This run uses the ASAP7 PDK with modified .lib files. The gates' delay, capacitance and power values were changed, so the results differ from those of the original ASAP7. The other PDK files (.lef, .gds, wire RC) are unchanged.

### src/rtl/counter_mod_updown.sv
// Modulo up/down counter with prescaler, synchronous clear/load and one-shot mode.
// Optional build macro: COUNTER_WRAP_STICKY_EN makes wrap sticky until clr/load/reset.
// Port list is identical in both builds.
module counter_mod_updown #(
    parameter int unsigned WIDTH    = 8,
    parameter int unsigned MODULO   = 256,
    parameter int unsigned PRESCALE = 1
) (
    input  logic             clk,
    input  logic             rst,
    input  logic             en,
    input  logic             up,
    input  logic             clr,
    input  logic             load,
    input  logic [WIDTH-1:0] load_val,
    input  logic             mode,
    output logic [WIDTH-1:0] count,
    output logic             tc,
    output logic             wrap,
    output logic             done
);

    localparam int unsigned      PW      = (PRESCALE > 1) ? $clog2(PRESCALE) : 1;
    localparam logic [WIDTH-1:0] CNT_MAX = WIDTH'(MODULO - 1);
    localparam logic [WIDTH:0]   MOD_EXT = (WIDTH + 1)'(MODULO);
    localparam logic [PW-1:0]    PRE_MAX = PW'(PRESCALE - 1);

    logic [PW-1:0]    presc_q;
    logic [PW-1:0]    presc_d;
    logic [WIDTH-1:0] count_d;
    logic             wrap_d;
    logic             done_d;

    logic             at_top_c;
    logic             at_bot_c;
    logic             step_c;
    logic             wrap_step_c;
    logic [WIDTH-1:0] count_step_c;
    logic [WIDTH-1:0] load_clamped_c;

    // Terminal detection; tc follows up combinationally.
    always_comb begin
        at_top_c = (count == CNT_MAX);
        at_bot_c = (count == '0);
        tc       = up ? at_top_c : at_bot_c;
    end

    // Step strobe and the free-running (wrap mode) successor value.
    always_comb begin
        step_c      = en && (presc_q == PRE_MAX);
        wrap_step_c = tc;
        if (up) begin
            count_step_c = at_top_c ? '0 : count + WIDTH'(1);
        end else begin
            count_step_c = at_bot_c ? CNT_MAX : count - WIDTH'(1);
        end
    end

    // Out-of-range load values clamp to the top of the count range.
    always_comb begin
        if ({1'b0, load_val} >= MOD_EXT) begin
            load_clamped_c = CNT_MAX;
        end else begin
            load_clamped_c = load_val;
        end
    end

    // Next-state logic: clr > load > step.
    always_comb begin
        count_d = count;
        presc_d = presc_q;
        done_d  = done;
`ifdef COUNTER_WRAP_STICKY_EN
        wrap_d  = wrap;
`else
        wrap_d  = 1'b0;
`endif
        if (clr) begin
            count_d = '0;
            presc_d = '0;
            done_d  = 1'b0;
            wrap_d  = 1'b0;
        end else if (load) begin
            count_d = load_clamped_c;
            presc_d = '0;
            done_d  = 1'b0;
            wrap_d  = 1'b0;
        end else begin
            if (en) begin
                presc_d = (presc_q == PRE_MAX) ? '0 : presc_q + PW'(1);
            end
            // Leaving one-shot mode releases done on the next edge.
            if (!mode) begin
                done_d = 1'b0;
            end
            if (step_c) begin
                if (mode && (tc || done)) begin
                    // One-shot reached (or already past) terminal: hold.
                    done_d = 1'b1;
                end else begin
                    count_d = count_step_c;
                    if (wrap_step_c) begin
                        wrap_d = 1'b1;
                    end
                end
            end
        end
    end

    // State register with asynchronous active-low reset.
    always_ff @(posedge clk or negedge rst) begin
        if (!rst) begin
            count   <= '0;
            presc_q <= '0;
            wrap    <= 1'b0;
            done    <= 1'b0;
        end else begin
            count   <= count_d;
            presc_q <= presc_d;
            wrap    <= wrap_d;
            done    <= done_d;
        end
    end

endmodule

### config.mk
export PLATFORM = asap7
export DESIGN_NAME = counter_mod_updown
export DESIGN_NICKNAME = d
export VERILOG_FILES = /design/src/rtl/counter_mod_updown.sv
export SDC_FILE = /design/constraint.sdc
export NUM_CORES = 1
export LEC_CHECK = 0
export BUFFER_PORTS_ARGS = -buffer_cell BUFx2_ASAP7_75t_R
export CORE_ASPECT_RATIO = 1.2
export CORE_MARGIN = 1
export CORE_UTILIZATION = 55
export CORNER = WC
export CTS_CLUSTER_DIAMETER = 30
export DETAILED_ROUTE_END_ITERATION = 12
export MAX_ROUTING_LAYER = M5
export PLACE_DENSITY = 0.83
export SLEW_MARGIN = 30
export SYNTH_ARGS = -nofsm -noshare
export SYNTH_HDL_FRONTEND = slang
export SYNTH_SLANG_ARGS = --single-unit
export WC_NLDM_LIB_FILES = /design/modified/asap7sc7p5t_AO_RVT_SS_nldm_211120.lib /design/modified/asap7sc7p5t_INVBUF_RVT_SS_nldm_220122.lib /design/modified/asap7sc7p5t_OA_RVT_SS_nldm_211120.lib /design/modified/asap7sc7p5t_SIMPLE_RVT_SS_nldm_211120.lib /design/modified/asap7sc7p5t_SEQ_RVT_SS_nldm_220123.lib
### constraint.sdc
# times in ps, capacitances in fF
create_clock -name clk -period 1058 [get_ports clk]
set_input_delay 211.6 -clock clk [delete_from_list [all_inputs] [get_ports clk]]
set_output_delay 211.6 -clock clk [all_outputs]
set_load 1 [all_outputs]
### asap7_excerpts/config.mk
# Excerpt of asap7/config.mk
# The design's config.mk overrides what is set with ?=.
export DONT_USE_CELLS          = *x1p*_ASAP7* *xp*_ASAP7*
export DONT_USE_CELLS          += SDF* ICG*
export MIN_ROUTING_LAYER       ?= M2
export MIN_CLK_ROUTING_LAYER   ?= M4
export MAX_ROUTING_LAYER       ?= M7
### asap7_excerpts/tech.lef
# Excerpt of asap7/lef/asap7_tech_1x_201209.lef
LAYER M2
  TYPE ROUTING ;
  DIRECTION HORIZONTAL ;
  WIDTH 0.018 ;
  PITCH 0.045 0.036 ;
END M2
LAYER M3
  TYPE ROUTING ;
  DIRECTION VERTICAL ;
  PITCH 0.036 ;
  WIDTH 0.018 ;
END M3
LAYER M4
  TYPE ROUTING ;
  DIRECTION HORIZONTAL ;
  PITCH 0.048 ;
  WIDTH 0.024 ;
END M4
LAYER M5
  TYPE ROUTING ;
  DIRECTION VERTICAL ;
  PITCH 0.048 ;
  WIDTH 0.024 ;
END M5
LAYER M6
  TYPE ROUTING ;
  DIRECTION HORIZONTAL ;
  PITCH 0.064 ;
  WIDTH 0.032 ;
END M6
LAYER M7
  TYPE ROUTING ;
  DIRECTION VERTICAL ;
  PITCH 0.064 ;
  WIDTH 0.032 ;
  TYPE ROUTING ;
  DIRECTION VERTICAL ;
END M7
# Excerpt of asap7/lef/asap7sc7p5t_28_R_1x_220121a.lef
SITE asap7sc7p5t
  CLASS CORE ;
  SIZE 0.054 BY 0.270 ;
END asap7sc7p5t
### asap7_excerpts/setRC.tcl
# Excerpt of asap7/setRC.tcl
# Resistance in kohm and capacitance in fF, per um of wire. Final timing uses extracted values instead.
set_layer_rc -layer M2 -resistance 4.62311E-02 -capacitance 1.84542E-01
set_layer_rc -layer M3 -resistance 3.63251E-02 -capacitance 1.53955E-01
set_layer_rc -layer M4 -resistance 2.03083E-02 -capacitance 1.89434E-01
set_layer_rc -layer M5 -resistance 1.93005E-02 -capacitance 1.71593E-01
set_layer_rc -layer M6 -resistance 1.18619E-02 -capacitance 1.76146E-01
set_layer_rc -layer M7 -resistance 1.25311E-02 -capacitance 1.47030E-01
set_wire_rc -signal -resistance 3.23151E-02 -capacitance 1.73323E-01
set_wire_rc -clock -resistance 5.13971E-02 -capacitance 1.44549E-01
### asap7_excerpts/modified/cells.lib
/* modified .lib: these are not the original PDK's values */
/* Excerpt of the modified library that the flow read. It holds, for a selection of cell families,
   the type with the most total area after synthesis of run 1. Some cells of the worst setup path
   after synthesis of run 1 are included. Delay tables are given for some arcs of that path, cut to
   the rows and columns near its slews and loads. Where several tables fit an arc's edges, the
   slowest sets its delay; tables that set no delay on this path are left out. Further tables are
   examples, with their first few index points only. Units and nominal conditions, the same in each
   file, are given once. Other cells, attributes and tables are omitted. */
/* /design/modified/asap7sc7p5t_AO_RVT_SS_nldm_211120.lib (modified) */
library (asap7sc7p5t_AO_RVT_SS_nldm_211120) {
  delay_model : table_lookup;
  capacitive_load_unit (1,ff);
  leakage_power_unit : "1pW";
  time_unit : "1ps";
  voltage_unit : "1V";
  nom_voltage : 0.63;
  lu_table_template (delay_template_7x7_x1) {
    variable_1 : input_net_transition;
    variable_2 : total_output_net_capacitance;
  }
  power_lut_template (power_template_7x7_x1) {
    variable_1 : input_transition_time;
    variable_2 : total_output_net_capacitance;
  }
  cell (AO22x1_ASAP7_75t_R) {
    area : 0.13122;
    pin (Y) {
      direction : output;
      function : "(A1 * A2) + (B1 * B2)";
      timing () {
        related_pin : "A1";
        timing_sense : positive_unate;
        timing_type : combinational;
        when : "(A2 * !B1 * B2)";
        cell_rise (delay_template_7x7_x1) {
          index_1 ("20, 40");
          index_2 ("0.72, 1.44");
          values ( \
            "33.9409, 39.5318", \
            "38.9003, 44.504" \
          );
        }
      }
    }
    pin (A1) {
      direction : input;
      capacitance : 0.357837;
    }
    pin (A2) {
      direction : input;
      capacitance : 0.392099;
    }
    pin (B1) {
      direction : input;
      capacitance : 0.380904;
    }
    pin (B2) {
      direction : input;
      capacitance : 0.407242;
    }
  }
  cell (AO32x1_ASAP7_75t_R) {
    area : 0.11664;
    leakage_power () {
      value : 1522.53;
    }
    pin (Y) {
      direction : output;
      function : "(A1 * A2 * A3) + (B1 * B2)";
      internal_power () {
        related_pin : "B2";
        when : "(!A1 * !A2 * !A3 * B1)";
        rise_power (power_template_7x7_x1) {
          index_1 ("5, 10");
          index_2 ("0.72, 1.44");
          values ( \
            "0.0589859, 0.060806", \
            "0.0579805, 0.0598764" \
          );
        }
      }
    }
    pin (A1) {
      direction : input;
      capacitance : 0.480987;
    }
    pin (A2) {
      direction : input;
      capacitance : 0.39434;
    }
    pin (A3) {
      direction : input;
      capacitance : 0.444089;
    }
    pin (B1) {
      direction : input;
      capacitance : 0.427854;
    }
    pin (B2) {
      direction : input;
      capacitance : 0.384287;
    }
  }
}
/* /design/modified/asap7sc7p5t_INVBUF_RVT_SS_nldm_220122.lib (modified) */
library (asap7sc7p5t_INVBUF_RVT_SS_nldm_211120) {
  lu_table_template (delay_template_7x7_x1) {
    variable_1 : input_net_transition;
    variable_2 : total_output_net_capacitance;
  }
  cell (BUFx2_ASAP7_75t_R) {
    area : 0.0729;
    pin (Y) {
      direction : output;
      function : "A";
      timing () {
        related_pin : "A";
        timing_sense : positive_unate;
        timing_type : combinational;
        cell_rise (delay_template_7x7_x1) {
          index_1 ("10, 20, 40");
          index_2 ("1.44, 2.88, 5.76");
          values ( \
            "36.0368, 43.3271, 56.4259", \
            "40.9589, 48.1834, 61.4307", \
            "50.2817, 57.5344, 70.7939" \
          );
        }
      }
    }
    pin (A) {
      direction : input;
      capacitance : 0.592605;
    }
  }
  cell (BUFx3_ASAP7_75t_R) {
    area : 0.08748;
    leakage_power () {
      value : 2404.52;
    }
    pin (Y) {
      direction : output;
      function : "A";
    }
    pin (A) {
      direction : input;
      capacitance : 0.687617;
    }
  }
  cell (INVx1_ASAP7_75t_R) {
    area : 0.04374;
    leakage_power () {
      value : 466.724;
    }
    pin (Y) {
      direction : output;
      function : "!A";
      timing () {
        related_pin : "A";
        timing_sense : negative_unate;
        timing_type : combinational;
        cell_rise (delay_template_7x7_x1) {
          index_1 ("5, 10");
          index_2 ("1.44, 2.88");
          values ( \
            "17.6942, 28.8932", \
            "19.8744, 31.0862" \
          );
        }
      }
    }
    pin (A) {
      direction : input;
      capacitance : 0.491951;
    }
  }
}
/* /design/modified/asap7sc7p5t_OA_RVT_SS_nldm_211120.lib (modified) */
library (asap7sc7p5t_OA_RVT_SS_nldm_211120) {
  lu_table_template (delay_template_7x7_x1) {
    variable_1 : input_net_transition;
    variable_2 : total_output_net_capacitance;
  }
  cell (OAI22x1_ASAP7_75t_R) {
    area : 0.1458;
    leakage_power () {
      value : 2650.04;
    }
    pin (Y) {
      direction : output;
      function : "(!A1 * !A2) + (!B1 * !B2)";
      timing () {
        related_pin : "A1";
        timing_sense : negative_unate;
        timing_type : combinational;
        cell_rise (delay_template_7x7_x1) {
          index_1 ("5, 10");
          index_2 ("0.72, 1.44");
          values ( \
            "16.1868, 21.1959", \
            "17.441, 22.5047" \
          );
        }
      }
    }
    pin (A1) {
      direction : input;
      capacitance : 1.24283;
    }
    pin (A2) {
      direction : input;
      capacitance : 1.41724;
    }
    pin (B1) {
      direction : input;
      capacitance : 1.13422;
    }
    pin (B2) {
      direction : input;
      capacitance : 1.30847;
    }
  }
}
/* /design/modified/asap7sc7p5t_SIMPLE_RVT_SS_nldm_211120.lib (modified) */
library (asap7sc7p5t_SIMPLE_RVT_SS_nldm_211120) {
  lu_table_template (delay_template_7x7_x1) {
    variable_1 : input_net_transition;
    variable_2 : total_output_net_capacitance;
  }
  power_lut_template (power_template_7x7_x1) {
    variable_1 : input_transition_time;
    variable_2 : total_output_net_capacitance;
  }
  cell (AND2x2_ASAP7_75t_R) {
    area : 0.08748;
    leakage_power () {
      value : 2823.07;
    }
    pin (Y) {
      direction : output;
      function : "(A * B)";
      internal_power () {
        related_pin : "B";
        rise_power (power_template_7x7_x1) {
          index_1 ("5, 10, 20");
          index_2 ("1.44, 2.88, 5.76");
          values ( \
            "0.123575, 0.128959, 0.133741", \
            "0.122063, 0.127091, 0.132004", \
            "0.118903, 0.12356, 0.128198" \
          );
        }
      }
    }
    pin (A) {
      direction : input;
      capacitance : 0.483296;
    }
    pin (B) {
      direction : input;
      capacitance : 0.529619;
    }
  }
  cell (AND3x2_ASAP7_75t_R) {
    area : 0.10206;
    pin (Y) {
      direction : output;
      function : "(A * B * C)";
      timing () {
        related_pin : "A";
        timing_sense : positive_unate;
        timing_type : combinational;
        cell_rise (delay_template_7x7_x1) {
          index_1 ("20, 40, 80");
          index_2 ("1.44, 2.88");
          values ( \
            "55.0456, 63.4542", \
            "63.0998, 71.4915", \
            "76.9085, 85.4817" \
          );
        }
      }
    }
    pin (A) {
      direction : input;
      capacitance : 0.591913;
    }
    pin (B) {
      direction : input;
      capacitance : 0.550241;
    }
    pin (C) {
      direction : input;
      capacitance : 0.5856;
    }
  }
  cell (NAND3x1_ASAP7_75t_R) {
    area : 0.16038;
    leakage_power () {
      value : 1530.31;
    }
    pin (Y) {
      direction : output;
      function : "(!A) + (!B) + (!C)";
      timing () {
        related_pin : "A";
        timing_sense : negative_unate;
        timing_type : combinational;
        cell_rise (delay_template_7x7_x1) {
          index_1 ("5, 10, 20");
          index_2 ("0.72, 1.44, 2.88");
          values ( \
            "15.9685, 21.6608, 32.1993", \
            "17.61, 23.2052, 34.0718", \
            "21.4728, 26.9517, 37.7341" \
          );
        }
      }
    }
    pin (A) {
      direction : input;
      capacitance : 1.28967;
    }
    pin (B) {
      direction : input;
      capacitance : 1.25309;
    }
    pin (C) {
      direction : input;
      capacitance : 1.19763;
    }
  }
  cell (NOR2x1_ASAP7_75t_R) {
    area : 0.08748;
    leakage_power () {
      value : 1339;
    }
    pin (Y) {
      direction : output;
      function : "(!A * !B)";
      timing () {
        related_pin : "A";
        timing_sense : negative_unate;
        timing_type : combinational;
        cell_rise (delay_template_7x7_x1) {
          index_1 ("5, 10");
          index_2 ("0.72, 1.44, 2.88");
          values ( \
            "14.363, 19.1526, 28.6273", \
            "16.0441, 20.8692, 30.3828" \
          );
        }
      }
    }
    pin (A) {
      direction : input;
      capacitance : 0.855587;
    }
    pin (B) {
      direction : input;
      capacitance : 0.869645;
    }
  }
  cell (OR3x1_ASAP7_75t_R) {
    area : 0.08748;
    leakage_power () {
      value : 817.183;
    }
    pin (Y) {
      direction : output;
      function : "(A) + (B) + (C)";
      timing () {
        related_pin : "A";
        timing_sense : positive_unate;
        timing_type : combinational;
        cell_rise (delay_template_7x7_x1) {
          index_1 ("5, 10");
          index_2 ("0.72, 1.44");
          values ( \
            "15.9782, 20.026", \
            "17.4267, 21.4944" \
          );
        }
      }
    }
    pin (A) {
      direction : input;
      capacitance : 0.527212;
    }
    pin (B) {
      direction : input;
      capacitance : 0.490467;
    }
    pin (C) {
      direction : input;
      capacitance : 0.490967;
    }
  }
  cell (TIEHIx1_ASAP7_75t_R) {
    area : 0.04374;
    leakage_power () {
      value : 1.01567;
    }
    pin (H) {
      direction : output;
      function : "1";
    }
  }
  cell (XNOR2x2_ASAP7_75t_R) {
    area : 0.16038;
    leakage_power () {
      value : 3804.75;
    }
    pin (Y) {
      direction : output;
      function : "(A * B) + (!A * !B)";
      timing () {
        related_pin : "A";
        timing_sense : positive_unate;
        timing_type : combinational;
        when : "B";
        cell_rise (delay_template_7x7_x1) {
          index_1 ("5, 10, 20");
          index_2 ("1.44, 2.88");
          values ( \
            "43.505, 51.5338", \
            "45.3105, 53.3421", \
            "48.8689, 56.8859" \
          );
        }
      }
    }
    pin (A) {
      direction : input;
      capacitance : 0.80295;
    }
    pin (B) {
      direction : input;
      capacitance : 0.764324;
    }
  }
}
/* /design/modified/asap7sc7p5t_SEQ_RVT_SS_nldm_220123.lib (modified) */
library (asap7sc7p5t_SEQ_RVT_SS_nldm_220123) {
  lu_table_template (delay_template_7x7) {
    variable_1 : input_net_transition;
    variable_2 : total_output_net_capacitance;
  }
  power_lut_template (passive_power_template_7x1) {
    variable_1 : input_transition_time;
  }
  cell (DFFASRHQNx1_ASAP7_75t_R) {
    area : 0.37908;
    leakage_power () {
      value : 5285.79;
    }
    pin (QN) {
      direction : output;
      function : "IQN";
      timing () {
        related_pin : "CLK";
        timing_sense : non_unate;
        timing_type : rising_edge;
        cell_rise (delay_template_7x7) {
          index_1 ("5, 10");
          index_2 ("0.72, 1.44, 2.88");
          values ( \
            "60.3289, 66.8335, 77.6195", \
            "61.8025, 68.3189, 79.1018" \
          );
        }
      }
    }
    pin (CLK) {
      direction : input;
      capacitance : 0.538138;
      internal_power () {
        when : "(!D * !RESETN * !SETN * !QN)";
        rise_power (passive_power_template_7x1) {
          index_1 ("5, 10");
          values ( \
            "0.18255, 0.181199" \
          );
        }
      }
    }
    pin (D) {
      direction : input;
      capacitance : 0.654486;
    }
    pin (RESETN) {
      direction : input;
      capacitance : 0.872991;
    }
    pin (SETN) {
      direction : input;
      capacitance : 1.27275;
    }
    ff (IQN,IQNN) {
      clear : "!SETN";
      clocked_on : "CLK";
      next_state : "!D";
      preset : "!RESETN";
    }
  }
}
The following results are with the modified .lib, not the original.
# After elaboration in Yosys (flattened, before gate mapping)
# Cells that the tools add are included.
[op_classes] addsub=3 eq_ne=2 muxes=22 bitwise=1 reduce_logical=7
[op_table] op="$mux W8" count=7
[op_table] op="$mux W1" count=15
[op_table] op="$add A8 B1 Y8 const B" count=1
[op_table] op="$eq A8 B8 Y1 const B" count=1
[op_table] op="$logic_not A8 Y1" count=1
[op_table] op="$sub A8 B1 Y8 const B" count=1
[op_table] op="$reduce_bool A3 Y1" count=2
[op_table] op="$ne A3 B3 Y1 const B" count=1
[op_table] op="$logic_and A1 B1 Y1" count=2
[op_table] op="$reduce_and A2 Y1" count=1
[op_table] op="$add A1 B1 Y1 const B" count=1
[op_table] op="$logic_or A1 B1 Y1" count=1
[op_table] op="$not A1 Y1" count=1
[totals] regBits=11 in_bits=15 out_inout_bits=11

# Depth between registers and ports, before layout
# Gate-level depths: netlist of run 1.
[depth] word_depth=8 mapped_depth=7 depth_no_buf=5

# Worst setup path after synthesis of run 1
# No wires, ideal clock.
[synth_path] path_type="input to output" from="in up" to="out tc" arrival_time_ps=376.3 slack_ps=470.1 cell_stages=4 n_path_buf=1 cell_sequence="INVx1 -> AND3x2 -> AO22x1 -> BUFx2"
[synth_via] elab_chain_cells=1
[synth_lines] element="from (decl)" line="12" source="input logic up,"
[synth_lines] element="$mux W1" line="45" source="tc = up ? at_top_c : at_bot_c;"
[synth_lines] element="to (decl)" line="18" source="output logic tc,"
# Every way passes these cells.

# Worst setup path after layout of run 1
# Same ends and word-level chain as after synthesis.

# Cells and area after synthesis of run 1, for the excerpt's cell types
[synth_cells_by_type] cell_type="DFFASRHQNx1" count=10 area_um2=3.791
[synth_cells_by_type] cell_type="AND2x2" count=14 area_um2=1.225
[synth_cells_by_type] cell_type="AO32x1" count=7 area_um2=0.816
[synth_cells_by_type] cell_type="AO22x1" count=4 area_um2=0.525
[synth_cells_by_type] cell_type="BUFx3" count=6 area_um2=0.525
[synth_cells_by_type] cell_type="INVx1" count=11 area_um2=0.481
[synth_cells_by_type] cell_type="NAND3x1" count=3 area_um2=0.481
[synth_cells_by_type] cell_type="NOR2x1" count=4 area_um2=0.350
[synth_cells_by_type] cell_type="XNOR2x2" count=2 area_um2=0.321
[synth_cells_by_type] cell_type="OAI22x1" count=2 area_um2=0.292
[synth_cells_by_type] cell_type="OR3x1" count=2 area_um2=0.175
[synth_cells_by_type] cell_type="AND3x2" count=1 area_um2=0.102
[synth_cells_by_type] cell_type="BUFx2" count=1 area_um2=0.073
[synth_cells_by_type] cell_type="TIEHIx1" count=1 area_um2=0.044
[synth_cells_by_type] cell_type="types not in the excerpt (20)" count=35 area_um2=3.762
[synth_cells_by_type] cell_type="all cells" count=103 area_um2=12.962

# Worst setup path after synthesis of run 1, arc by arc
# No wires, ideal clock.
[synth_launch] path_type="input to output" input_arrival_ps=211.6
[synth_arcs] cell_type="INVx1" pins="A to Y" edges="fall to rise" in_slew_ps=0.0 fanout=4 load_cap_fF=2.18 arc_delay_ps=21.2 out_arrival_ps=232.8
[synth_arcs] cell_type="AND3x2" pins="A to Y" edges="rise to rise" in_slew_ps=41.7 fanout=3 load_cap_fF=1.61 arc_delay_ps=64.6 out_arrival_ps=297.5
[synth_arcs] cell_type="AO22x1" pins="A1 to Y" edges="rise to rise" in_slew_ps=30.7 fanout=1 load_cap_fF=0.59 arc_delay_ps=35.6 out_arrival_ps=333.1
[synth_arcs] cell_type="BUFx2" pins="A to Y" edges="rise to rise" in_slew_ps=18.0 fanout=3 load_cap_fF=2.09 arc_delay_ps=43.2 out_arrival_ps=376.3
[synth_capture] arrival_time_ps=376.3 required_ps=846.4 slack_ps=470.1

The following results are with the modified .lib, not the original.
==> impl_metrics.ini, run 1 <==
[grt]
grt_start_max_net_pins = 14
grt_pass1_wl_um = 454
grt_overflow_total = 0
grt_pass1_vias = 1112
track_usage_pct = 9.961

[timing]
hold_viol_final = 0
whs_ps = 111.5
worst_pin_slew_ps = 127.8
skew_ps = 5.534
rsz0062_at_grt = no
max_slew_margin_pct = 60.08
slew_viol_final = 0
fmaxAchievable_ghz = 1.483
setup_viol = 0
setup_tns_ps = 0
period_needed_ps = 674.3
finalCritPeriodShare_pct = 63.73

[finish]
n_antenna_cell = 0
drive_above_1_share_pct = 42.11
multi_input_area_sq_um = 7.611
fill_cells = 141
layout.nets = 150
area_delta_synth_final_pct = 22.04
fin_util_pct = 70.50
fin_area_sq_um = 15.82
ff_latch_area_sq_um = 3.791

[setup_path]
worstPathRequired_ps = 846
worst-r2r-setup-slack_ps = 521
critPathCaptureType = primary output
crit_chain = BUFx2 > INVx1 > AND3x2 > AO22x1 > BUFx2
crit_slowest_cell = AND3x2
cp.depth = 5
start_kind = input port
path_buf_inv = 3
arrival_ps = 463
criticalPathCategory = input port to primary output
slowest_delay_ps = 70
cp_max_fo = 6
cpMostUsedCell = BUFx2
path_delay_family = buffers and inverters
reg2reg_depth = 7

[floorplan]
die_h_um = 7.317
fp.dieW_um = 6.431
num_io_pins = 26
row_count = 19
dieArea_sq_um = 47.06
core_area_sq_um = 22.44
initial_core_util_pct = 57.77

[place]
place_area_sq_um = 15.60
io_buffers = 25
routabilityCongestion = 0.5605
dp_hpwl_um = 215

[detailed_routing]
wl_m2_um = 93
wl_m3_um = 138
wl_um = 268
final_antenna_net_count = 0
wl_per_cell_um = 1.567
wl_m4_um = 23
dr.pass1.iters = 4
vias = 1066
drtIter0Drc = 45
drc = 0
viasPerCell = 6.234

[clock_network]
ctsResizeCount = 0
numCtsBuffers = 3
root_buffer = BUFx2
h-tree-depth = 1
cts_setup_buffers = 0
ctsHoldBuffers = 0
clkTransAtPathRegs_ps = 44
cts_max_path_buffers = 2
clock_latency_ps = 85
cts_tree = built
cts.sinks = 10

[power]
combinationalPowerShare_pct = 44.6
vdd_drop_max_v = 0.0005482
power_frac_clock_pct = 23.0
powerDensity_nw_per_um2 = 1382
totalPowerFinal_mw = 0.02187
leakage_nw = 157.5
switching_share_pct = 44.55
internal_power_mw = 0.01197
switchingPower_mw = 0.009743
p_seq_share_pct = 32.4

[hold_path]
hold_class = flop to flop
hold_depth = 2

[synthesis]
ys_types = 34
synth-seq-area-share_pct = 29.25
avgSynthCellArea_sq_um = 0.1258
ys_warn_count = 1
synthCells = 103
syn_area_sq_um = 12.96
synth-seq-cells = 10

[outcome]
status = complete, no violations

[flow_run]
cap_viol_max_count = 0
[synth_stat cells, drive strengths merged]
cell        n  area [sq um]
AND3        7        0.6269
NAND3       3        0.4811
AND2       14         1.225
AOI21       1        0.1166
AND4        5        0.5395
BUF         9        0.8602
OA211       1        0.1166
OAI21       1        0.1166
DFFASRHQN  10         3.791
OR3         2        0.1750
OAI22       2        0.2916
AO21        4        0.3499
AOI211      1        0.1750
AOI221      1        0.2041
XNOR2       2        0.3208
OR2         2        0.2041
AO22        4        0.5249
AOI22       2        0.2916
AO221       1        0.1458
INV        14        0.6561
OA21        1        0.1021
NOR3        1        0.1604
NOR2        4        0.3499
TIEHI       1       0.04374
OR4         1        0.1021
AO32        7        0.8165
NAND2       2        0.1750
[cells by family after synthesis]
family	Yosys count	synth area share, %
AND/OR/NAND/NOR	41	31.16
AO/OA/AOI/OAI	26	25.08
buffers and inverters	23	11.70
flip-flops	10	29.25
XOR/XNOR	2	2.475
other	1	0.3375
[power groups by stage]
stage | logic (mW) | clock network (mW) | registers, mW
finish | 0.00975 | 0.00503 | 0.00709
global route | 0.0102 | 0.00524 | 0.00717
CTS | 0.00975 | 0.00499 | 0.00708
detailed placement | 0.00972 | 0 | 0.00724
global placement | 0.00947 | 0 | 0.00722
floorplan | 0.00804 | 0 | 0.00703
[worst paths after layout]
| path | end | startpoint |
|---|---|---|
| max in group asynchronous | count[3] | rst |
| worst max register to register | count[7] | count[2] |
| min in group asynchronous | count[4] | rst |
| worst min register to register | count[6] | count[6] |
| worst max-delay path | tc | up |
| worst min-delay path | count[6] | count[6] |
[sequential cells by signal, summed over array words and instances, names as in the netlist]
register	count
count	8
wrap	1
done	1
[final cells by class]
class | instances | share of cell area (%)
tie | 10 | 2.765
tap | 38 | 7.005
sequential | 10 | 23.96
timing repair buffer | 27 | 12.63
clock buffer | 3 | 1.382
inverter | 14 | 4.147
multi-input combinational | 69 | 48.11
[layer usage]
metal / vias up / part of all wire (%) / GRT usage, %
M7: - / 0 / -
M6: 0 / 0 / -
M5: 0 / 4.5 / 3.205
M4: 17 / 8.6 / 1.789
M3: 73 / 51 / 16.59
M2: 562 / 35 / 15.42
M1: 414 / - / -
[metrics by stage]
stage	setup WS, ps	std cells
6_report	383.7	171
3_5_place_dp	385.7	168
4_1_cts	384.5	171
2_1_floorplan	470.1	112
3_3_place_gp	389.9	166
5_1_grt	374.2	171
[worst reg2reg max path, delay by kind of cell (launching register included)]
kind	cells	stage delay [ps]
AO/OA/AOI/OAI	3	154
buffers and inverters	2	133
flip-flops	1	102
AND/OR/NAND/NOR	2	144
[layout by cell type, fill, tap and decap left out, types with 2 or more instances in the layout]
| master | count |
|---|---|
| AND2x2 | 14 |
| AND3x1 | 6 |
| AND4x1 | 3 |
| AND4x2 | 2 |
| AO21x1 | 4 |
| AO22x1 | 4 |
| AO32x1 | 7 |
| AOI22x1 | 2 |
| BUFx2 | 28 |
| BUFx3 | 2 |
| DFFASRHQNx1 | 10 |
| INVx1 | 11 |
| INVx2 | 3 |
| NAND2x1 | 2 |
| NAND3x1 | 3 |
| NOR2x1 | 4 |
| OAI22x1 | 2 |
| OR3x1 | 2 |
| TIEHIx1 | 10 |
| XNOR2x2 | 2 |
Power figures use the tool's default switching activity.
==> run 2, diff against run 1 <==
--- a/config.mk
+++ b/config.mk
@@ -8,12 +8,12 @@
 export BUFFER_PORTS_ARGS = -buffer_cell BUFx2_ASAP7_75t_R
 export CORE_ASPECT_RATIO = 1.2
 export CORE_MARGIN = 1
-export CORE_UTILIZATION = 55
+export CORE_UTILIZATION = 53
 export CORNER = WC
 export CTS_CLUSTER_DIAMETER = 30
 export DETAILED_ROUTE_END_ITERATION = 12
 export MAX_ROUTING_LAYER = M5
-export PLACE_DENSITY = 0.83
+export PLACE_DENSITY = 0.8
 export SLEW_MARGIN = 30
 export SYNTH_ARGS = -nofsm -noshare
 export SYNTH_HDL_FRONTEND = slang
==> constraint.sdc (replaced) <==
# times in ps, capacitances in fF
create_clock -name clk -period 702 [get_ports clk]
set_input_delay 140.4 -clock clk [delete_from_list [all_inputs] [get_ports clk]]
set_output_delay 140.4 -clock clk [all_outputs]
set_load 1 [all_outputs]
The following results are with the modified .lib, not the original.
==> impl_metrics.ini, run 2 (synthesis gave the netlist of run 1 again) <==
[outcome]
status = complete, no violations

[grt]
grt_pass1_vias = 1033
grt_start_max_net_pins = 14
track_usage_pct = 9.876
grt_overflow_total = 0
grt_pass1_wl_um = 467

[flow_run]
cap_viol_max_count = 0

[place]
routabilityCongestion = 0.5582
place_inst = 166
dp_hpwl_um = 215.1
place_area_sq_um = 15.43
io_buffers = 25

[floorplan]
initial_core_util_pct = 56.37
row_count = 19
dieArea_sq_um = 48.31
core_area_sq_um = 22.99
num_io_pins = 26
die_h_um = 7.417
fp.dieW_um = 6.514

[finish]
largest_reg_flops = 8
mostFrequentLayoutCell = BUFx2
reg_top3 = count x8, done x1, wrap x1
final_cell_mix = 30 x BUFx2, 14 x AND2x2, 11 x INVx1
top_register = count
fin_util_pct = 69.06
fin_area_sq_um = 15.88
drive_above_1_share_pct = 42.54
finalNonFillerCells = 172
layout.nets = 151
n_antenna_cell = 0
area_delta_synth_final_pct = 22.49

[power]
vdd_drop_max_v = 0.0007084
powerDensity_nw_per_um2 = 2076
leakage_nw = 158.1

[timing]
worst_pin_slew_ps = 137.4
period_needed_ps = 569.3
rsz0062_at_grt = no
max_slew_margin_pct = 57.07
skew_ps = 6.255
slew_viol_final = 0
hold_viol_final = 0
fmaxAchievable_ghz = 1.757
setup_viol = 0
whs_ps = 77.41
setup_tns_ps = 0
finalCritPeriodShare_pct = 81.10

[setup_path]
worstPathRequired_ps = 562
start_kind = flop
critPathCaptureType = primary output
r2r-start = count[2]
cp_max_fo = 7
criticalPathCategory = flop to primary output
arrival_ps = 429
cp-startpoint = count[2]

[detailed_routing]
final_antenna_net_count = 0
drc = 0
wl_per_cell_um = 1.605
drtIter0Drc = 22
wl_um = 276
viasPerCell = 6.128
dr.pass1.iters = 3
vias = 1054

[clock_network]
ctsResizeCount = 0
clock_latency_ps = 86
numCtsBuffers = 3
h-tree-depth = 1
cts_setup_buffers = 0
root_buffer = BUFx2
cts_max_path_buffers = 2
ctsHoldBuffers = 0
cts_tree = built
clkTransAtPathRegs_ps = 44
cts.sinks = 10

[hold_path]
hold_class = input port to async pin
## run 2: cell count changes in the layout (fill, tap and decap cells not counted)
cell | before | now
BUFx2 | 28 | 30
BUFx3 | 2 | 1
## run 2: stage by stage
step	setup slack (ps)	total power, mW
final	132.7	0.03296
after global routing	119.8	0.03453
after CTS	132.9	0.03277
after detailed placement	163.2	0.02536
after global placement	170.1	0.02522
after floorplan	249.2	0.02263
## run 2: layer usage
metal  wire length, um  up-vias  share of wire [%]  GRT usage [%]
M1                   -      416                  -              -
M6                   0        0                  0              -
M7                   0        -                  0              -
M2                  96      560                 35          16.56
M3                 142       64                 51          15.12
M4                  25       14                9.1          1.916
M5                  11        0                4.0          3.410
## run 2: final timing paths
| check | to | slack (ps) | cells after the start |
|---|---|---|---|
| hold reg to reg | count[6] | 113 | 2 |
| setup reg to reg | count[4] | 201 | 7 |
| hold / removal | count[7] | 77 | 1 |
| setup / recovery | tc | 133 | 4 |
| max in group asynchronous | count[4] | 594 | 1 |
| min in group clk | count[6] | 96 | 3 |
## run 2: where the power goes
group / leakage (nW) / switching, mW / internal [mW]
Sequential: 26.7 / 0.00186 / 0.00879
Clock: 2.40 / 0.00487 / 0.00262
Combinational: 129 / 0.00802 / 0.00665
## run 2: area by class of cell
class	instances	area [sq um]
Clock buffer	3	0.2187
Sequential cell	10	3.791
Fill cell	144	7.115
Tap cell	38	1.108
Inverter	14	0.6561
Timing Repair Buffer	28	2.056
Multi-Input combinational cell	69	7.611
Tie cell	10	0.4374
## run 2: worst max-delay path: stages, from the launching register on
cell and delay, ps:
DFFASRHQNx1 104, AND4x1 79, AND3x2 65, AO22x1 47
BUFx2 47
